File: src/rtl/contador_vga.sv
// VGA timing base: pixel-rate divider plus horizontal/vertical position counters.
// Drives a registered hsinc and combinational visible-area and end-of-line/frame flags.
module contador_vga #(
  parameter int DIV       = 4,
  parameter int H_VISIBLE = 640,
  parameter int H_FP      = 16,
  parameter int H_SYNC    = 96,
  parameter int H_BP      = 48,
  parameter int V_VISIBLE = 480,
  parameter int V_FP      = 10,
  parameter int V_SYNC    = 2,
  parameter int V_BP      = 33
) (
  input  logic       clk,
  input  logic       reset,
  input  logic       habilitar,
  output logic       tick_pixel,
  output logic [9:0] cuenta_h,
  output logic [9:0] cuenta_v,
  output logic       hsinc,
  output logic       video_on,
  output logic       fin_linea,
  output logic       fin_cuadro
);
  localparam int H_TOTAL = H_VISIBLE + H_FP + H_SYNC + H_BP;
  localparam int V_TOTAL = V_VISIBLE + V_FP + V_SYNC + V_BP;

  localparam logic [9:0] H_LAST   = 10'(H_TOTAL - 1);
  localparam logic [9:0] V_LAST   = 10'(V_TOTAL - 1);
  localparam logic [9:0] HS_FIRST = 10'(H_VISIBLE + H_FP);
  localparam logic [9:0] HS_LAST  = 10'(H_VISIBLE + H_FP + H_SYNC - 1);
  localparam logic [9:0] H_VIS    = 10'(H_VISIBLE);
  localparam logic [9:0] V_VIS    = 10'(V_VISIBLE);

  logic [9:0] cuenta_h_q, cuenta_h_d;
  logic [9:0] cuenta_v_q, cuenta_v_d;
  logic       hsinc_q, hsinc_d;
  logic       tick;

  generate
    if (DIV == 1) begin : g_sin_div
      assign tick = habilitar;
    end else begin : g_div
      localparam int DW = $clog2(DIV);
      localparam logic [DW-1:0] D_LAST = DW'(DIV - 1);
      logic [DW-1:0] div_q, div_d;

      always_comb begin
        div_d = div_q;
        if (habilitar) div_d = (div_q >= D_LAST) ? '0 : div_q + DW'(1);
      end

      always_ff @(posedge clk or negedge reset) begin
        if (!reset) div_q <= '0;
        else        div_q <= div_d;
      end

      assign tick = habilitar && (div_q == D_LAST);
    end
  endgenerate

  always_comb begin
    cuenta_h_d = cuenta_h_q;
    cuenta_v_d = cuenta_v_q;
    if (tick) begin
      cuenta_h_d = (cuenta_h_q >= H_LAST) ? '0 : cuenta_h_q + 10'd1;
      if (cuenta_h_q == H_LAST)
        cuenta_v_d = (cuenta_v_q >= V_LAST) ? '0 : cuenta_v_q + 10'd1;
      else if (cuenta_v_q > V_LAST)
        cuenta_v_d = '0;
    end
    // Decode from the next count so the registered sync lines up with cuenta_h.
    hsinc_d = !((cuenta_h_d >= HS_FIRST) && (cuenta_h_d <= HS_LAST));
  end

  always_ff @(posedge clk or negedge reset) begin
    if (!reset) begin
      cuenta_h_q <= '0;
      cuenta_v_q <= '0;
      hsinc_q    <= 1'b1;
    end else begin
      cuenta_h_q <= cuenta_h_d;
      cuenta_v_q <= cuenta_v_d;
      hsinc_q    <= hsinc_d;
    end
  end

  assign tick_pixel = tick;
  assign cuenta_h   = cuenta_h_q;
  assign cuenta_v   = cuenta_v_q;
  assign hsinc      = hsinc_q;
  assign video_on   = (cuenta_h_q < H_VIS) && (cuenta_v_q < V_VIS);
  assign fin_linea  = tick && (cuenta_h_q == H_LAST);
  assign fin_cuadro = fin_linea && (cuenta_v_q == V_LAST);
endmodule

File: config.mk
export PLATFORM = asap7
export DESIGN_NAME = contador_vga
export DESIGN_NICKNAME = d
export VERILOG_FILES = /design/src/rtl/contador_vga.sv
export SDC_FILE = /design/constraint.sdc
export NUM_CORES = 1
export LEC_CHECK = 0
export BUFFER_PORTS_ARGS = -buffer_cell BUFx4_ASAP7_75t_R
export CAP_MARGIN = 20
export CORE_MARGIN = 1.5
export CORE_UTILIZATION = 62
export CORNER = TC
export CTS_BUF_LIST = BUFx8_ASAP7_75t_R
export CTS_CLUSTER_SIZE = 30
export DETAILED_ROUTE_END_ITERATION = 12
export GPL_TIMING_DRIVEN = 0
export PLACE_DENSITY = 0.92
export SETUP_SLACK_MARGIN = 40.0
export SLEW_MARGIN = 5
export SYNTH_ARGS = -nofsm -noshare
export SYNTH_HDL_FRONTEND = slang
export SYNTH_SLANG_ARGS = --single-unit
File: constraint.sdc
# times in ps, capacitances in fF
create_clock -name clk -period 730 [get_ports clk]
set_input_delay 109.5 -clock clk [delete_from_list [all_inputs] [get_ports clk]]
set_output_delay 109.5 -clock clk [all_outputs]
set_load 2 [all_outputs]
==> results of run 1 <==
[final timing paths]
| kind | endpoint | depth (start not counted) |
|---|---|---|
| max | fin_cuadro | 6 |
| min | cuenta_v[4] | 1 |
| min reg2reg | cuenta_v[4] | 1 |
| max reg2reg | cuenta_v[4] | 7 |
| min in group asynchronous | cuenta_v[5] | 1 |
| max in group asynchronous | hsinc | 1 |
[final cells by class]
type | count | area share [%]
clock inverters | 1 | 0.1710
well taps | 40 | 4.561
clock buffers | 3 | 2.052
multi-input cells | 91 | 37.00
plain buffers | 10 | 2.965
inverters | 26 | 4.447
flip-flops and latches | 23 | 34.09
tie cells | 23 | 3.934
repair buffers | 27 | 10.78
[kinds of logic after synthesis]
logic type / count (synthesis) / share of synthesized area, %
other cells: 1 / 0.2174
compound gates: 25 / 14.71
xor+xnor: 3 / 2.464
simple gates: 63 / 29.86
buf+inv: 36 / 9.420
flops: 23 / 43.33
[where the power goes]
| part | leakage, nW | internal, mW | switching [mW] |
|---|---|---|---|
| Sequential | 3.72 | 0.0507 | 0.0167 |
| Clock | 0.742 | 0.0143 | 0.0116 |
| Combinational | 15.1 | 0.0455 | 0.0418 |
| Total | 19.5 | 0.111 | 0.0701 |
[flip-flops by register name, indices dropped and copies added (netlist names)]
| signal | count |
|---|---|
| cuenta_v | 10 |
| g_div.div_q | 2 |
| cuenta_h | 10 |
| hsinc | 1 |
[Yosys cell counts]
cell type                instances  area [um^2]
AND2x2_ASAP7_75t_R               2       0.1750
AND3x1_ASAP7_75t_R              11       0.9623
AND4x1_ASAP7_75t_R               2       0.2041
AND5x1_ASAP7_75t_R               1       0.1166
AO211x2_ASAP7_75t_R              1       0.2333
AO21x1_ASAP7_75t_R               6       0.5249
AOI21x1_ASAP7_75t_R              5       0.5832
BUFx2_ASAP7_75t_R                8       0.5832
BUFx3_ASAP7_75t_R                2       0.1750
DFFASRHQNx1_ASAP7_75t_R         23        8.719
INVx1_ASAP7_75t_R               26        1.137
NAND2x1_ASAP7_75t_R              9       0.7873
NAND3x1_ASAP7_75t_R              1       0.1604
NOR2x1_ASAP7_75t_R               6       0.5249
NOR3x1_ASAP7_75t_R               1       0.1604
OA211x2_ASAP7_75t_R              1       0.1166
OA21x2_ASAP7_75t_R               4       0.4082
OA22x2_ASAP7_75t_R               1       0.1458
OA31x2_ASAP7_75t_R               1       0.2187
OAI21x1_ASAP7_75t_R              5       0.5832
OAI22x1_ASAP7_75t_R              1       0.1458
OR2x2_ASAP7_75t_R                4       0.3499
OR3x1_ASAP7_75t_R               10       0.8748
OR4x1_ASAP7_75t_R               12        1.225
OR5x1_ASAP7_75t_R                4       0.4666
TIEHIx1_ASAP7_75t_R              1      0.04374
XNOR2x1_ASAP7_75t_R              1       0.1750
XNOR2x2_ASAP7_75t_R              2       0.3208
[cell usage in the layout, fill, tap and decap left out]
cell type	instances
AND2x2_ASAP7_75t_R	2
AND3x1_ASAP7_75t_R	11
AND4x1_ASAP7_75t_R	2
AND5x1_ASAP7_75t_R	1
AO211x2_ASAP7_75t_R	1
AO21x1_ASAP7_75t_R	6
AOI21x1_ASAP7_75t_R	5
BUFx2_ASAP7_75t_R	8
BUFx3_ASAP7_75t_R	2
BUFx4_ASAP7_75t_R	27
BUFx8_ASAP7_75t_R	3
DFFASRHQNx1_ASAP7_75t_R	23
INVx1_ASAP7_75t_R	27
NAND2x1_ASAP7_75t_R	9
NAND3x1_ASAP7_75t_R	1
NOR2x1_ASAP7_75t_R	6
NOR3x1_ASAP7_75t_R	1
OA211x2_ASAP7_75t_R	1
OA21x2_ASAP7_75t_R	4
OA22x2_ASAP7_75t_R	1
OA31x2_ASAP7_75t_R	1
OAI21x1_ASAP7_75t_R	5
OAI22x1_ASAP7_75t_R	1
OR2x2_ASAP7_75t_R	4
OR3x1_ASAP7_75t_R	10
OR4x1_ASAP7_75t_R	12
OR5x1_ASAP7_75t_R	4
TIEHIx1_ASAP7_75t_R	23
XNOR2x1_ASAP7_75t_R	1
XNOR2x2_ASAP7_75t_R	2
[critical path, delay by kind of cell (launching register included)]
kind,cells,cell delay (ps)
flops,1,75
simple gates,3,151
buf+inv,3,66
[layer usage]
metal / up-vias / share of wire (%) / GRT usage [%]
M2: 844 / 33 / 12.25
M7: - / 0 / 0
M6: 0 / 0 / 0
M4: 20 / 11 / 2.078
M5: 0 / 3.2 / 2.056
M3: 110 / 53 / 13.16
M1: 593 / - / -
==> impl.org, run 1 <==
** Layout
- Filler cell count :: 133
- The net count of the finished layout is around 210.
- Final non-filler cell total :: about 240
- Cells fill a little over four fifths of the core in the end.
- Area overhead of the layout relative to synthesis :: 27.10%
- Cells with a size suffix above 1 make up 27.45% of the layout.
- Number of inserted diodes :: 0
- Multi-input gate area in the final layout :: 9.462 um^2
- Seq. cell area :: 8.719 um^2
- The finished cells cover 25.57 um^2.

** Clock network
- Clock tree synthesis found a total of 23 sinks.
- CTS H-Tree Depth :: 1
- Clock Pin Slew Worst Setup and Hold Paths :: approximately 17 ps
- TritonCTS clock tree :: built
- Post-CTS Setup Bufs :: 0
- Number of resized instances in the post-cts repair step :: 0
- Clock Latency Late Sink :: roughly 45 ps
- Hold-fix buffer count after cts :: 0
- Largest buffer count on any clock path :: 2
- Buffer type at the clock tree root :: BUFx8_ASAP7_75t_R
- TritonCTS Buffers :: 3

** Critical path
- Startpoint-to-endpoint class of the critical path :: register to output pin
- The critical path starts at cuenta_h[2].
- The slowest stage of the critical path is the DFFASRHQNx1_ASAP7_75t_R cell.
- CP arrival :: 339 ps
- Data required time of the critical path :: around 620 ps
- Reg-to-reg slack, setup :: around 400 ps
- Maximum fanout along the worst path :: 9
- Critical Path Source Type :: register
- By instance count, the cell type seen most on the critical path is OR4x1_ASAP7_75t_R.
- STA classifies the critical path endpoint as an output pin.
- The startpoint identified for the worst register-to-register timing path is cuenta_h[2].
- Walking the worst path, the cells encountered are OR5x1, OR4x1, BUFx3, OR4x1, INVx1, BUFx4.
- The largest single stage delay on the critical path is roughly 75 ps.

** STA
- Max_slew headroom :: between 70% and 80%
- The total count of hold-check failures in the final report was 0.
- RSZ-0062 raised after global routing :: no
- Final-report max-slew violation count :: 0
- Final Critical Period :: approximately 450 ps
- At the pin with the least slew margin, the transition time is around 64 ps.
- Adding up every negative setup slack in the final design gives 0 ps.
- The clock arrives with 1.968 ps of skew.
- Worst Slack Setup Final :: 281.5 ps
- Maximum clock frequency :: 2.229 GHz
- Setup violations remaining at the end of the flow were counted as 0.
- The final critical path takes up 61.44% of the cycle.
- Hold_ws :: between 60 and 70 ps

** Place
- Placed cells :: 240
- Post-placement worst setup slack :: approximately 320 ps
- IO buf count :: 27
- Detailed placement finished with a half-perimeter wire length of about 300 um.
- Cell Area, Placed :: ~25 um^2
- Routability-driven placement finished with a final weighted congestion of about 0.53.

** Pwr
- Across the VDD grid, the largest voltage drop is approximately 0.0042 V.
- Total design power :: around 0.18 mW
- Total power per unit cell area :: roughly 7100 nW/um^2
- Leakage Power :: between 15 and 20 nW

** Logic synthesis
- Each instance of the synthesized netlist takes up on average ~0.13 um^2.
- Synthesis instantiated 28 different standard cells from the library.
- Counting every instance in the synthesized netlist gives between 150 and 200.
- Summing the sequential cell areas from Yosys gives a little over two fifths of the chip area.
- For this run, the number of Yosys warnings is 1.
- Summing every instance area after synthesis gives 20.12 um^2.
- Seq cells post-synth :: 23

** Die
- Core Region :: 30.62 um^2
- Die footprint :: between 70 and 80 um^2
- Die outline height :: a little under 9 um
- Number of top-level pins :: 28
- Die Wd :: 8.696 um
- The initialized floorplan defines 20 standard-cell rows.
- For this configuration, the core starts out at a cell density of ~66%.

** Global routing
- The via count of the first global-routing pass came to roughly 1400.
- The first global-routing pass estimated 623 um of wire.
- Overall track demand over capacity in global routing :: just over 6%
- Global routing finished with a remaining overflow of 0.
- Largest net degree at the start of global routing :: 24

** Drt
- Final ANT Viol Nets :: 0
- Wire segments on M3 add up to around 200 um in the final route.
- Routed vias/inst :: ~6.4
- Wire segments on M4 add up to between 40 and 50 um in the final route.
- Drt drc :: 0
- Wires add up to between 300 and 400 um.
- In this run, the number of DRC markers left after iteration 0 of detailed routing was 8.
- Vias :: about 1600
- M2 WL :: roughly 120 um
- Routed length per placed instance :: ~1.5 um
- Before antenna repair, the detailed router went through 3 iterations.

** Run
- Across the run, the number of max-cap violations was 0.

** Run status
- Run status :: finished clean

** Min path
- Origin of the worst min-delay path :: cuenta_v[4]
- Class of the most critical hold timing path :: register to register
(Power assumes the default switching activity.)
==> inputs of run 2 (changes only) <==
--- a/config.mk
+++ b/config.mk
@@ -8,13 +8,13 @@
 export BUFFER_PORTS_ARGS = -buffer_cell BUFx4_ASAP7_75t_R
 export CAP_MARGIN = 20
 export CORE_MARGIN = 1.5
-export CORE_UTILIZATION = 62
+export CORE_UTILIZATION = 58
 export CORNER = TC
 export CTS_BUF_LIST = BUFx8_ASAP7_75t_R
 export CTS_CLUSTER_SIZE = 30
 export DETAILED_ROUTE_END_ITERATION = 12
 export GPL_TIMING_DRIVEN = 0
-export PLACE_DENSITY = 0.92
+export PLACE_DENSITY = 0.87
 export SETUP_SLACK_MARGIN = 40.0
 export SLEW_MARGIN = 5
 export SYNTH_ARGS = -nofsm -noshare
==> constraint.sdc (replaced) <==
# times in ps, capacitances in fF
create_clock -name clk -period 464 [get_ports clk]
set_input_delay 69.6 -clock clk [delete_from_list [all_inputs] [get_ports clk]]
set_output_delay 69.6 -clock clk [all_outputs]
set_load 2 [all_outputs]
==> run 2 against run 1 <==
Effect of this change: via count down 3.8%; combinational power up 57%; design area up 0.23%; wire length up 1.9%; critical endpoint unchanged.
==> impl.org, run 2 (synthesis gave the netlist of run 1 again) <==
** Clock network
- TritonCTS clock tree :: built
- The number of buffers between clock root and the deepest sink came to 2 (unchanged).
- Clock Pin Slew Worst Setup and Hold Paths :: 17 ps (about the same)
- Clock Latency Late Sink :: 46 ps (about the same)
- CTS placed an instance of BUFx8_ASAP7_75t_R at the clock tree root.
- Sink Count :: 23 (unchanged)
- TritonCTS Buffers :: 3 (unchanged)
- The number of cells upsized or downsized after cts was 0 (unchanged).
- CTS H-Tree Depth :: 1 (unchanged)
- The buffer count from post-CTS setup fixing is 0 (unchanged).
- Hold-fix buffer count after cts :: 0 (unchanged)

** Critical path
- Maximum fanout along the worst path :: 9 (unchanged)
- Slowest library cell on the worst path :: DFFASRHQNx1_ASAP7_75t_R
- The critical path in this run is classified as register to output pin.
- Cell family contributing the most delay on the critical path :: simple AND/OR/NAND/NOR gates
- Kind of end point of the critical path :: output pin
- CP arrival :: 339 ps (about the same)
- Critical path buffer and inverter count :: 3 (unchanged)
- Traced cell by cell, the critical path runs through OR5x1, OR4x1, BUFx3, OR4x1, INVx1, BUFx4.
- Most prevalent standard cell on the critical path :: OR4x1_ASAP7_75t_R
- STA classifies the critical path startpoint as a register.
- The maximum cell stage delay along the critical path is 75 ps (about the same).
- Data required time of the critical path :: 394 ps (-226 ps)

** Drt
- The total length of routed M3 wires is 197 um (-1.5%).
- Routed wire length :: 385 um (+1.9%)
- Drt pass-1 iters :: 2 (-1)
- The number of DRC violations after detailed routing is 0 (unchanged).
- Routed length on M4 :: 36 um (-14%)
- The via count is 1508 (-3.8%).
- Routed vias/inst :: 6.130 (-4.5%)
- The wire length per cell after detailed routing came to 1.565 um (+1.0%).
- The violation count after the first detailed-route iteration is 24 (+16).
- The post-route antenna net violation count is 0 (unchanged).
- M2 WL :: 134 um (+8.9%)

** Layout
- Filler cell count :: 183 (+38%)
- The sequential cell area was 8.719 um^2 (unchanged).
- Compared with the post-synthesis result, the final layout area differs by 27.39%.
- The final core utilization came to 77.51% (-6.0 points).
- Number of inserted diodes :: 0 (unchanged)
- The total non-filler cell area in the finished layout was 25.63 um^2 (+0.23%).
- Commonest cells after routing, fill and taps aside :: INVx1_ASAP7_75t_R, BUFx4_ASAP7_75t_R, DFFASRHQNx1_ASAP7_75t_R, TIEHIx1_ASAP7_75t_R, OR4x1_ASAP7_75t_R
- Multi-input gate area in the final layout :: 9.462 um^2 (unchanged)
- Share of layout cells above drive strength 1 :: 27.45% (unchanged)
- Final net count :: 208 (unchanged)
- Final non-filler cell total :: 246 (+0.82%)

** Place
- The placed cell area is 25.06 um^2 (+0.23%).
- IO buf count :: 27 (unchanged)
- Placed cells :: 242 (+0.83%)
- The setup slack at placement was 107.8 ps (-214.9 ps).
- The HPWL after detailed placement came to 299.9 um (+0.30%).
- Final RePlAce weighted congestion :: 0.5140 (-3.6%)

** Global routing
- The maximum number of pins on one net before global-route repair is 24 (unchanged).
- The via count of the first global-routing pass was 1487 (+6.0%).
- Overall track demand over capacity in global routing :: 6.393% (+0.29 points)
- First-pass GRT wire length :: 660 um (+5.9%)
- GR Overflow Total :: 0 (unchanged)

** Die
- The number of top-level pins came to 28 (unchanged).
- Core Region :: 33.07 um^2 (+8.0%)
- The die height is 8.889 um (+2.2%).
- The starting density of the core was 60.85% (-4.9 points).
- The floorplan row count came to 21 (+5.0%).
- Die Wd :: 8.889 um (+2.2%)
- Die footprint :: 79.01 um^2 (+4.5%)

** Pwr
- The ratio of total power to cell area was 11120 nW/um^2 (+57%).
- The internal cell power was 0.1739 mW (+57%).
- The sum of internal, switching and leakage power was 0.2849 mW (+58%).
- Leakage Power :: 19.54 nW (unchanged)
- Peak supply drop :: 0.007031 V (+66%)
- The clock share of power is 14.4% (about the same).
- The net switching fraction of the power is 38.95% (+0.14 points).
- The net switching component of the power is 0.1110 mW (+58%).
- Proportion of power drawn by combinational gates :: 48.3% (about the same)
- Sequential cell fraction of total power :: 37.3% (about the same)

** Min path
- Class of the most critical hold timing path :: primary input to async pin

** STA
- The max-slew headroom at the worst pin came to 79.41% (-0.52 points).
- The final-layout worst hold slack came to 28.05 ps (-37.02 ps).
- The minimum setup slack in the final design was 55.61 ps (-225.9 ps).
- The transition time at the pin with the least slew margin was 65.90 ps (+1.663 ps).
- Setup repair after global routing left no endpoint under its margin.
- The total count of hold-check failures in the final report was 0 (unchanged).
- Final Critical Period :: roughly 400 ps
- The worst setup skew after layout came to 2.204 ps (+0.2364 ps).
- The post-route setup TNS is 0 ps (unchanged).
- Setup violations, final :: 0 (unchanged)
- Final clock period utilization by the worst path :: 88.02%
- The final max-slew violation count is 0 (unchanged).
- Maximum clock frequency :: between 2 and 2.5 GHz

** Run status
- The run finished with clean final reports.

** Run
- Number of max-capacitance violations reported :: 0 (unchanged)
==> run 2: cell counts in the layout (fill, tap and decap cells not counted) <==
Identical to the previous run, type by type.
==> run 2: final timing paths <==
kind | from | end | slack, ps | cells past startpoint
worst max-delay path | cuenta_h[2] | fin_cuadro | 56 | 6
worst max register to register | cuenta_h[2] | cuenta_v[4] | 130 | 7
worst min register to register | cuenta_v[8] | cuenta_v[8] | 66 | 1
worst min-delay path | reset | cuenta_v[3] | 28 | 1
max in group asynchronous | reset | hsinc | 395 | 1
min in group clk | habilitar | g_div.div_q[0] | 60 | 2
==> run 2: power by group through the flow <==
stage | sequential, mW | combinational, mW | clock, mW
after floorplan | 0.103 | 0.0934 | 0
after global placement | 0.106 | 0.135 | 0
after detailed placement | 0.107 | 0.138 | 0
after CTS | 0.106 | 0.139 | 0.0411
after global routing | 0.108 | 0.144 | 0.0429
final | 0.106 | 0.137 | 0.0411
==> run 2: layout make-up <==
cell class | count | share of cell area [%]
Multi-Input combinational cell | 91 | 36.92
Buffer | 10 | 2.958
Inverter | 26 | 4.437
Timing Repair Buffer | 27 | 10.75
Tap cell | 42 | 4.778
Tie cell | 23 | 3.925
Sequential cell | 23 | 34.02
Clock buffer | 3 | 2.048
Clock inverter | 1 | 0.1706
==> run 2: layer usage <==
metal  vias to the layer above  share of wire, %  track usage, %
M1                         592                 -               -
M2                         811                35           12.66
M3                          86                51           14.00
M4                          19               9.4           2.096
M5                           0               4.4           2.263
M6                           0                 0               0
M7                           -                 0               0
==> inputs of run 3 (changes only) <==
--- a/config.mk
+++ b/config.mk
@@ -5,16 +5,18 @@
 export SDC_FILE = /design/constraint.sdc
 export NUM_CORES = 1
 export LEC_CHECK = 0
+export ABC_AREA = 1
 export BUFFER_PORTS_ARGS = -buffer_cell BUFx4_ASAP7_75t_R
 export CAP_MARGIN = 20
 export CORE_MARGIN = 1.5
-export CORE_UTILIZATION = 58
+export CORE_UTILIZATION = 59
 export CORNER = TC
 export CTS_BUF_LIST = BUFx8_ASAP7_75t_R
 export CTS_CLUSTER_SIZE = 30
 export DETAILED_ROUTE_END_ITERATION = 12
 export GPL_TIMING_DRIVEN = 0
-export PLACE_DENSITY = 0.87
+export MAX_ROUTING_LAYER = M5
+export PLACE_DENSITY = 0.92
 export SETUP_SLACK_MARGIN = 40.0
 export SLEW_MARGIN = 5
 export SYNTH_ARGS = -nofsm -noshare
==> run 3 against run 2 <==
Effect of this change: first-iteration DRC count shrank 71%; worst setup slack improved by 51 ps; synthesized cell count rose by 19%; highest routed layer unchanged; hold slack better by 2.0 ps; cell count increased by 13%; clock skew is 0.19 ps higher; total power fell by 21%.
==> impl.org, run 3 <==
** Run status
- Run status :: finished clean

** Critical path
- CP Launch Point :: cuenta_h[2]
- Maximum fanout along the worst path :: 5 (-4)
- Following the worst setup path forward leads to its endpoint at fin_cuadro.
- CP arrival :: 287 ps (-51 ps)
- Reg-to-reg slack, setup :: 169 ps (+39 ps)
- In this run the critical register-to-register path is captured at cuenta_v[3].
- The setup path with the least slack is of type register to output pin.
- The worst setup path is captured at an output pin.
- Worst reg2reg path depth :: 9 (+2)
- Critical Path Source Type :: register
- Data required time of the critical path :: 394 ps (about the same)
- Reg-to-reg startpoint :: cuenta_h[2]

** Global routing
- The via count of the first global-routing pass was 1537 (+3.4%).
- GR Overflow Total :: 0 (unchanged)
- Overall track demand over capacity in global routing :: 7.572% (+1.2 points)
- Largest net degree at the start of global routing :: 24 (unchanged)
- The wire length of the first global-routing pass is 675 um (+2.3%).

** Drt
- Vias :: 1582 (+4.9%)
- The post-route antenna net violation count was 0 (unchanged).
- The number of DRC violations after detailed routing was 0 (unchanged).
- Initial drt markers :: 7 (-71%)
- The wire length per cell after detailed routing was 1.430 um (-8.6%).
- Drt pass-1 iters :: 2 (unchanged)
- Routed vias/inst :: 5.670 (-7.5%)
- Routed wire length :: 399 um (+3.6%)

** Logic synthesis
- Seq cells post-synth :: 23 (unchanged)
- Most frequent cell after synthesis :: NAND2x1_ASAP7_75t_R
- Commonest register cell after synthesis :: DFFASRHQNx1_ASAP7_75t_R
- Most frequent cells after synthesis :: NAND2x1_ASAP7_75t_R, DFFASRHQNx1_ASAP7_75t_R, INVx1_ASAP7_75t_R
- The fraction of post-synthesis cell area in the top cell type by area is 35.74% (-7.6 points).
- Sequential share of the synthesized area :: 35.74% (-7.6 points)
- The number of distinct library cells after synthesis is 26 (-7.1%).
- Sorting the synthesized cells by area gives the leading types as DFFASRHQNx1_ASAP7_75t_R, NAND2x1_ASAP7_75t_R, NOR2x1_ASAP7_75t_R, OAI21x1_ASAP7_75t_R, XOR2x2_ASAP7_75t_R.
- Cell accounting for the most synthesized area :: DFFASRHQNx1_ASAP7_75t_R
- Count of yosys warnings during synthesis :: 1 (unchanged)
- Post-synthesis area per instance :: 0.1355 um^2 (+1.7%)
- The proportion of register bits with asynchronous set or reset after synthesis is 100.0% (unchanged).
- Cell area after synthesis :: 24.39 um^2 (+21%)
- The post-synthesis instance total is 180 (+19%).

** Die
- Die footprint :: 88.91 um^2 (+13%)
- The floorplan row count was 23 (+9.5%).
- Die Wd :: 9.429 um (+6.1%)
- The area of the core region is 39.57 um^2 (+20%).
- The die height came to 9.429 um (+6.1%).
- Effective utilization at floorplan :: 61.64% (+0.80 points)
- The number of top-level pins is 28 (unchanged).

** Clock network
- The number of buffers between clock root and the deepest sink was 2 (unchanged).
- Buffer type at the clock tree root :: BUFx8_ASAP7_75t_R
- Post-CTS Setup Bufs :: 0 (unchanged)
- The number of cells upsized or downsized after cts is 0 (unchanged).
- CTS H-Tree Depth :: 1 (unchanged)
- TritonCTS clock tree :: built
- The clock latency on the worst-skew pair came to 46 ps (about the same).
- Hold-fix buffer count after cts :: 0 (unchanged)
- TritonCTS Buffers :: 3 (unchanged)
- Sink Count :: 23 (unchanged)
- The clock-pin slew of the registers on the worst-case setup and hold paths is 17 ps (about the same).

** Pwr
- The reported leakage power is 26.21 nW (+34%).
- The part of the total power dissipated in sequential elements came to 35.5% (-1.8 points).
- The net switching component of the power was 0.09197 mW (-17%).
- Peak supply drop :: 0.003206 V (-54%)
- Total design power :: 0.2241 mW (-21%)
- The part of the power in combinational logic was 46.4% (-1.9 points).
- Total power per unit cell area :: 7463 nW/um^2 (-33%)
- Switch share :: 41.05% (+2.1 points)
- The internal cell power was 0.1321 mW (-24%).
- Clock share of power :: 18.1% (+3.7 points)

** Layout
- Leaving out fill and tap cells, the most frequent cell in the layout is NAND2x1_ASAP7_75t_R.
- Number of inserted diodes :: 0 (unchanged)
- The fraction of layout cells with a size suffix above 1 is 31.33% (+3.9 points).
- The top cell types in the final layout, fill and taps aside, are NAND2x1_ASAP7_75t_R, BUFx4_ASAP7_75t_R, INVx1_ASAP7_75t_R, DFFASRHQNx1_ASAP7_75t_R, TIEHIx1_ASAP7_75t_R.
- Filler cell count :: 199 (+8.7%)
- Final non-filler cell total :: 279 (+13%)
- Area overhead of the layout relative to synthesis :: 23.07%
- Final net count :: 237 (+14%)

** Min path
- Class of the most critical hold timing path :: primary input to async pin

** STA
- The post-route setup TNS is 0 ps (unchanged).
- RSZ-0062 raised after global routing :: no
- Max_slew headroom :: 76.36% (-3.0 points)
- Final clock period utilization by the worst path :: 76.95% (-11 points)
- Setup violations, final :: 0 (unchanged)
- Final Critical Period :: 357.1 ps (-51.34 ps)
- Setup skew after layout :: 2.398 ps (+0.1941 ps)
- The transition time at the pin with the least slew margin was 75.64 ps (+9.738 ps).
- Final-report hold violation count :: 0 (unchanged)
- The maximum clock frequency came to 2.801 GHz (+14%).
- The final max-slew violation count was 0 (unchanged).

** Place
- The HPWL after detailed placement came to 328.2 um (+9.4%).
- Final RePlAce weighted congestion :: 0.5713 (+11%)
- Placed cells :: 275 (+14%)
- IO buf count :: 27 (unchanged)

** Run
- Number of max-capacitance violations reported :: 0 (unchanged)
[run 3: changes by cell type after synthesis, moves of 5 or more]
cell | previous run | this run
AO21x1_ASAP7_75t_R | 6 | 1
BUFx2_ASAP7_75t_R | 8 | 0
NAND2x1_ASAP7_75t_R | 9 | 35
NAND2x2_ASAP7_75t_R | 0 | 8
NOR2x1_ASAP7_75t_R | 6 | 19
NOR2x2_ASAP7_75t_R | 0 | 5
OAI21x1_ASAP7_75t_R | 5 | 12
OR3x1_ASAP7_75t_R | 10 | 0
OR4x1_ASAP7_75t_R | 12 | 0
XOR2x2_ASAP7_75t_R | 0 | 8
[run 3: power groups by stage]
stage / sequential [mW] / clock, mW / combinational (mW)
floorplan: 0.0792 / 0 / 0.0790
global placement: 0.0803 / 0 / 0.104
detailed placement: 0.0803 / 0 / 0.105
CTS: 0.0794 / 0.0412 / 0.105
global route: 0.0801 / 0.0428 / 0.109
finish: 0.0794 / 0.0405 / 0.104
[run 3: area by class of cell]
type	count	area, um^2	area share (%)
clock inverters	1	0.04374	0.1457
plain buffers	2	0.3499	1.166
multi-input cells	125	13.84	46.09
well taps	46	1.341	4.468
flip-flops and latches	23	8.719	29.04
repair buffers	27	2.756	9.179
clock buffers	3	0.5249	1.748
tie cells	23	1.006	3.351
inverters	29	1.443	4.808
[run 3: through the flow]
stage | util [%] | cell area, um^2 | setup slack, ps | hold slack (ps)
3_5_place_dp | 74.43 | 29.45 | 156.4 | 66.57
2_1_floorplan | - | 25.35 | 186.8 | 42.93
3_3_place_gp | 74.43 | 29.45 | 158.7 | 65.58
4_1_cts | 75.87 | 30.02 | 105.3 | 31.37
5_1_grt | 75.87 | 30.02 | 94.84 | 30.80
6_report | 75.87 | 30.02 | 106.9 | 30.05
[run 3: kinds of logic after synthesis]
kind of cell / after synthesis / share of synthesized area (%)
DFF: 23 / 35.74
xor gates and xnor gates: 9 / 5.918
AOI/OAI and AO/OA: 24 / 11.18
other: 1 / 0.1793
and+or+nand+nor: 92 / 39.63
buffers and inverters: 31 / 7.352
[run 3: critical path, stage by stage (launching register included)]
cell	delay, ps
DFFASRHQNx1_ASAP7_75t_R	79
NOR2x2_ASAP7_75t_R	25
NAND3x2_ASAP7_75t_R	30
NOR2x1_ASAP7_75t_R	25
NAND3x1_ASAP7_75t_R	32
NOR2x1_ASAP7_75t_R	19
BUFx4_ASAP7_75t_R	30
[run 3: worst min path at each step]
stage / startpoint / endpoint / cells past startpoint
finish: reset / cuenta_h[9] / 1
global route: reset / cuenta_h[9] / 1
CTS: reset / cuenta_h[9] / 1
global placement: cuenta_v[0] / cuenta_v[0] / 1
detailed placement: cuenta_v[0] / cuenta_v[0] / 1
floorplan: reset / hsinc / 0
[run 3: metal layers]
layer | up-vias | global-route usage, % | wire [um]
M1 | 630 | - | -
M2 | 859 | 12.72 | 152
M3 | 75 | 11.75 | 199
M4 | 18 | 1.758 | 31
M5 | 0 | 1.966 | 16
M6 | 0 | - | 0
M7 | - | - | 0
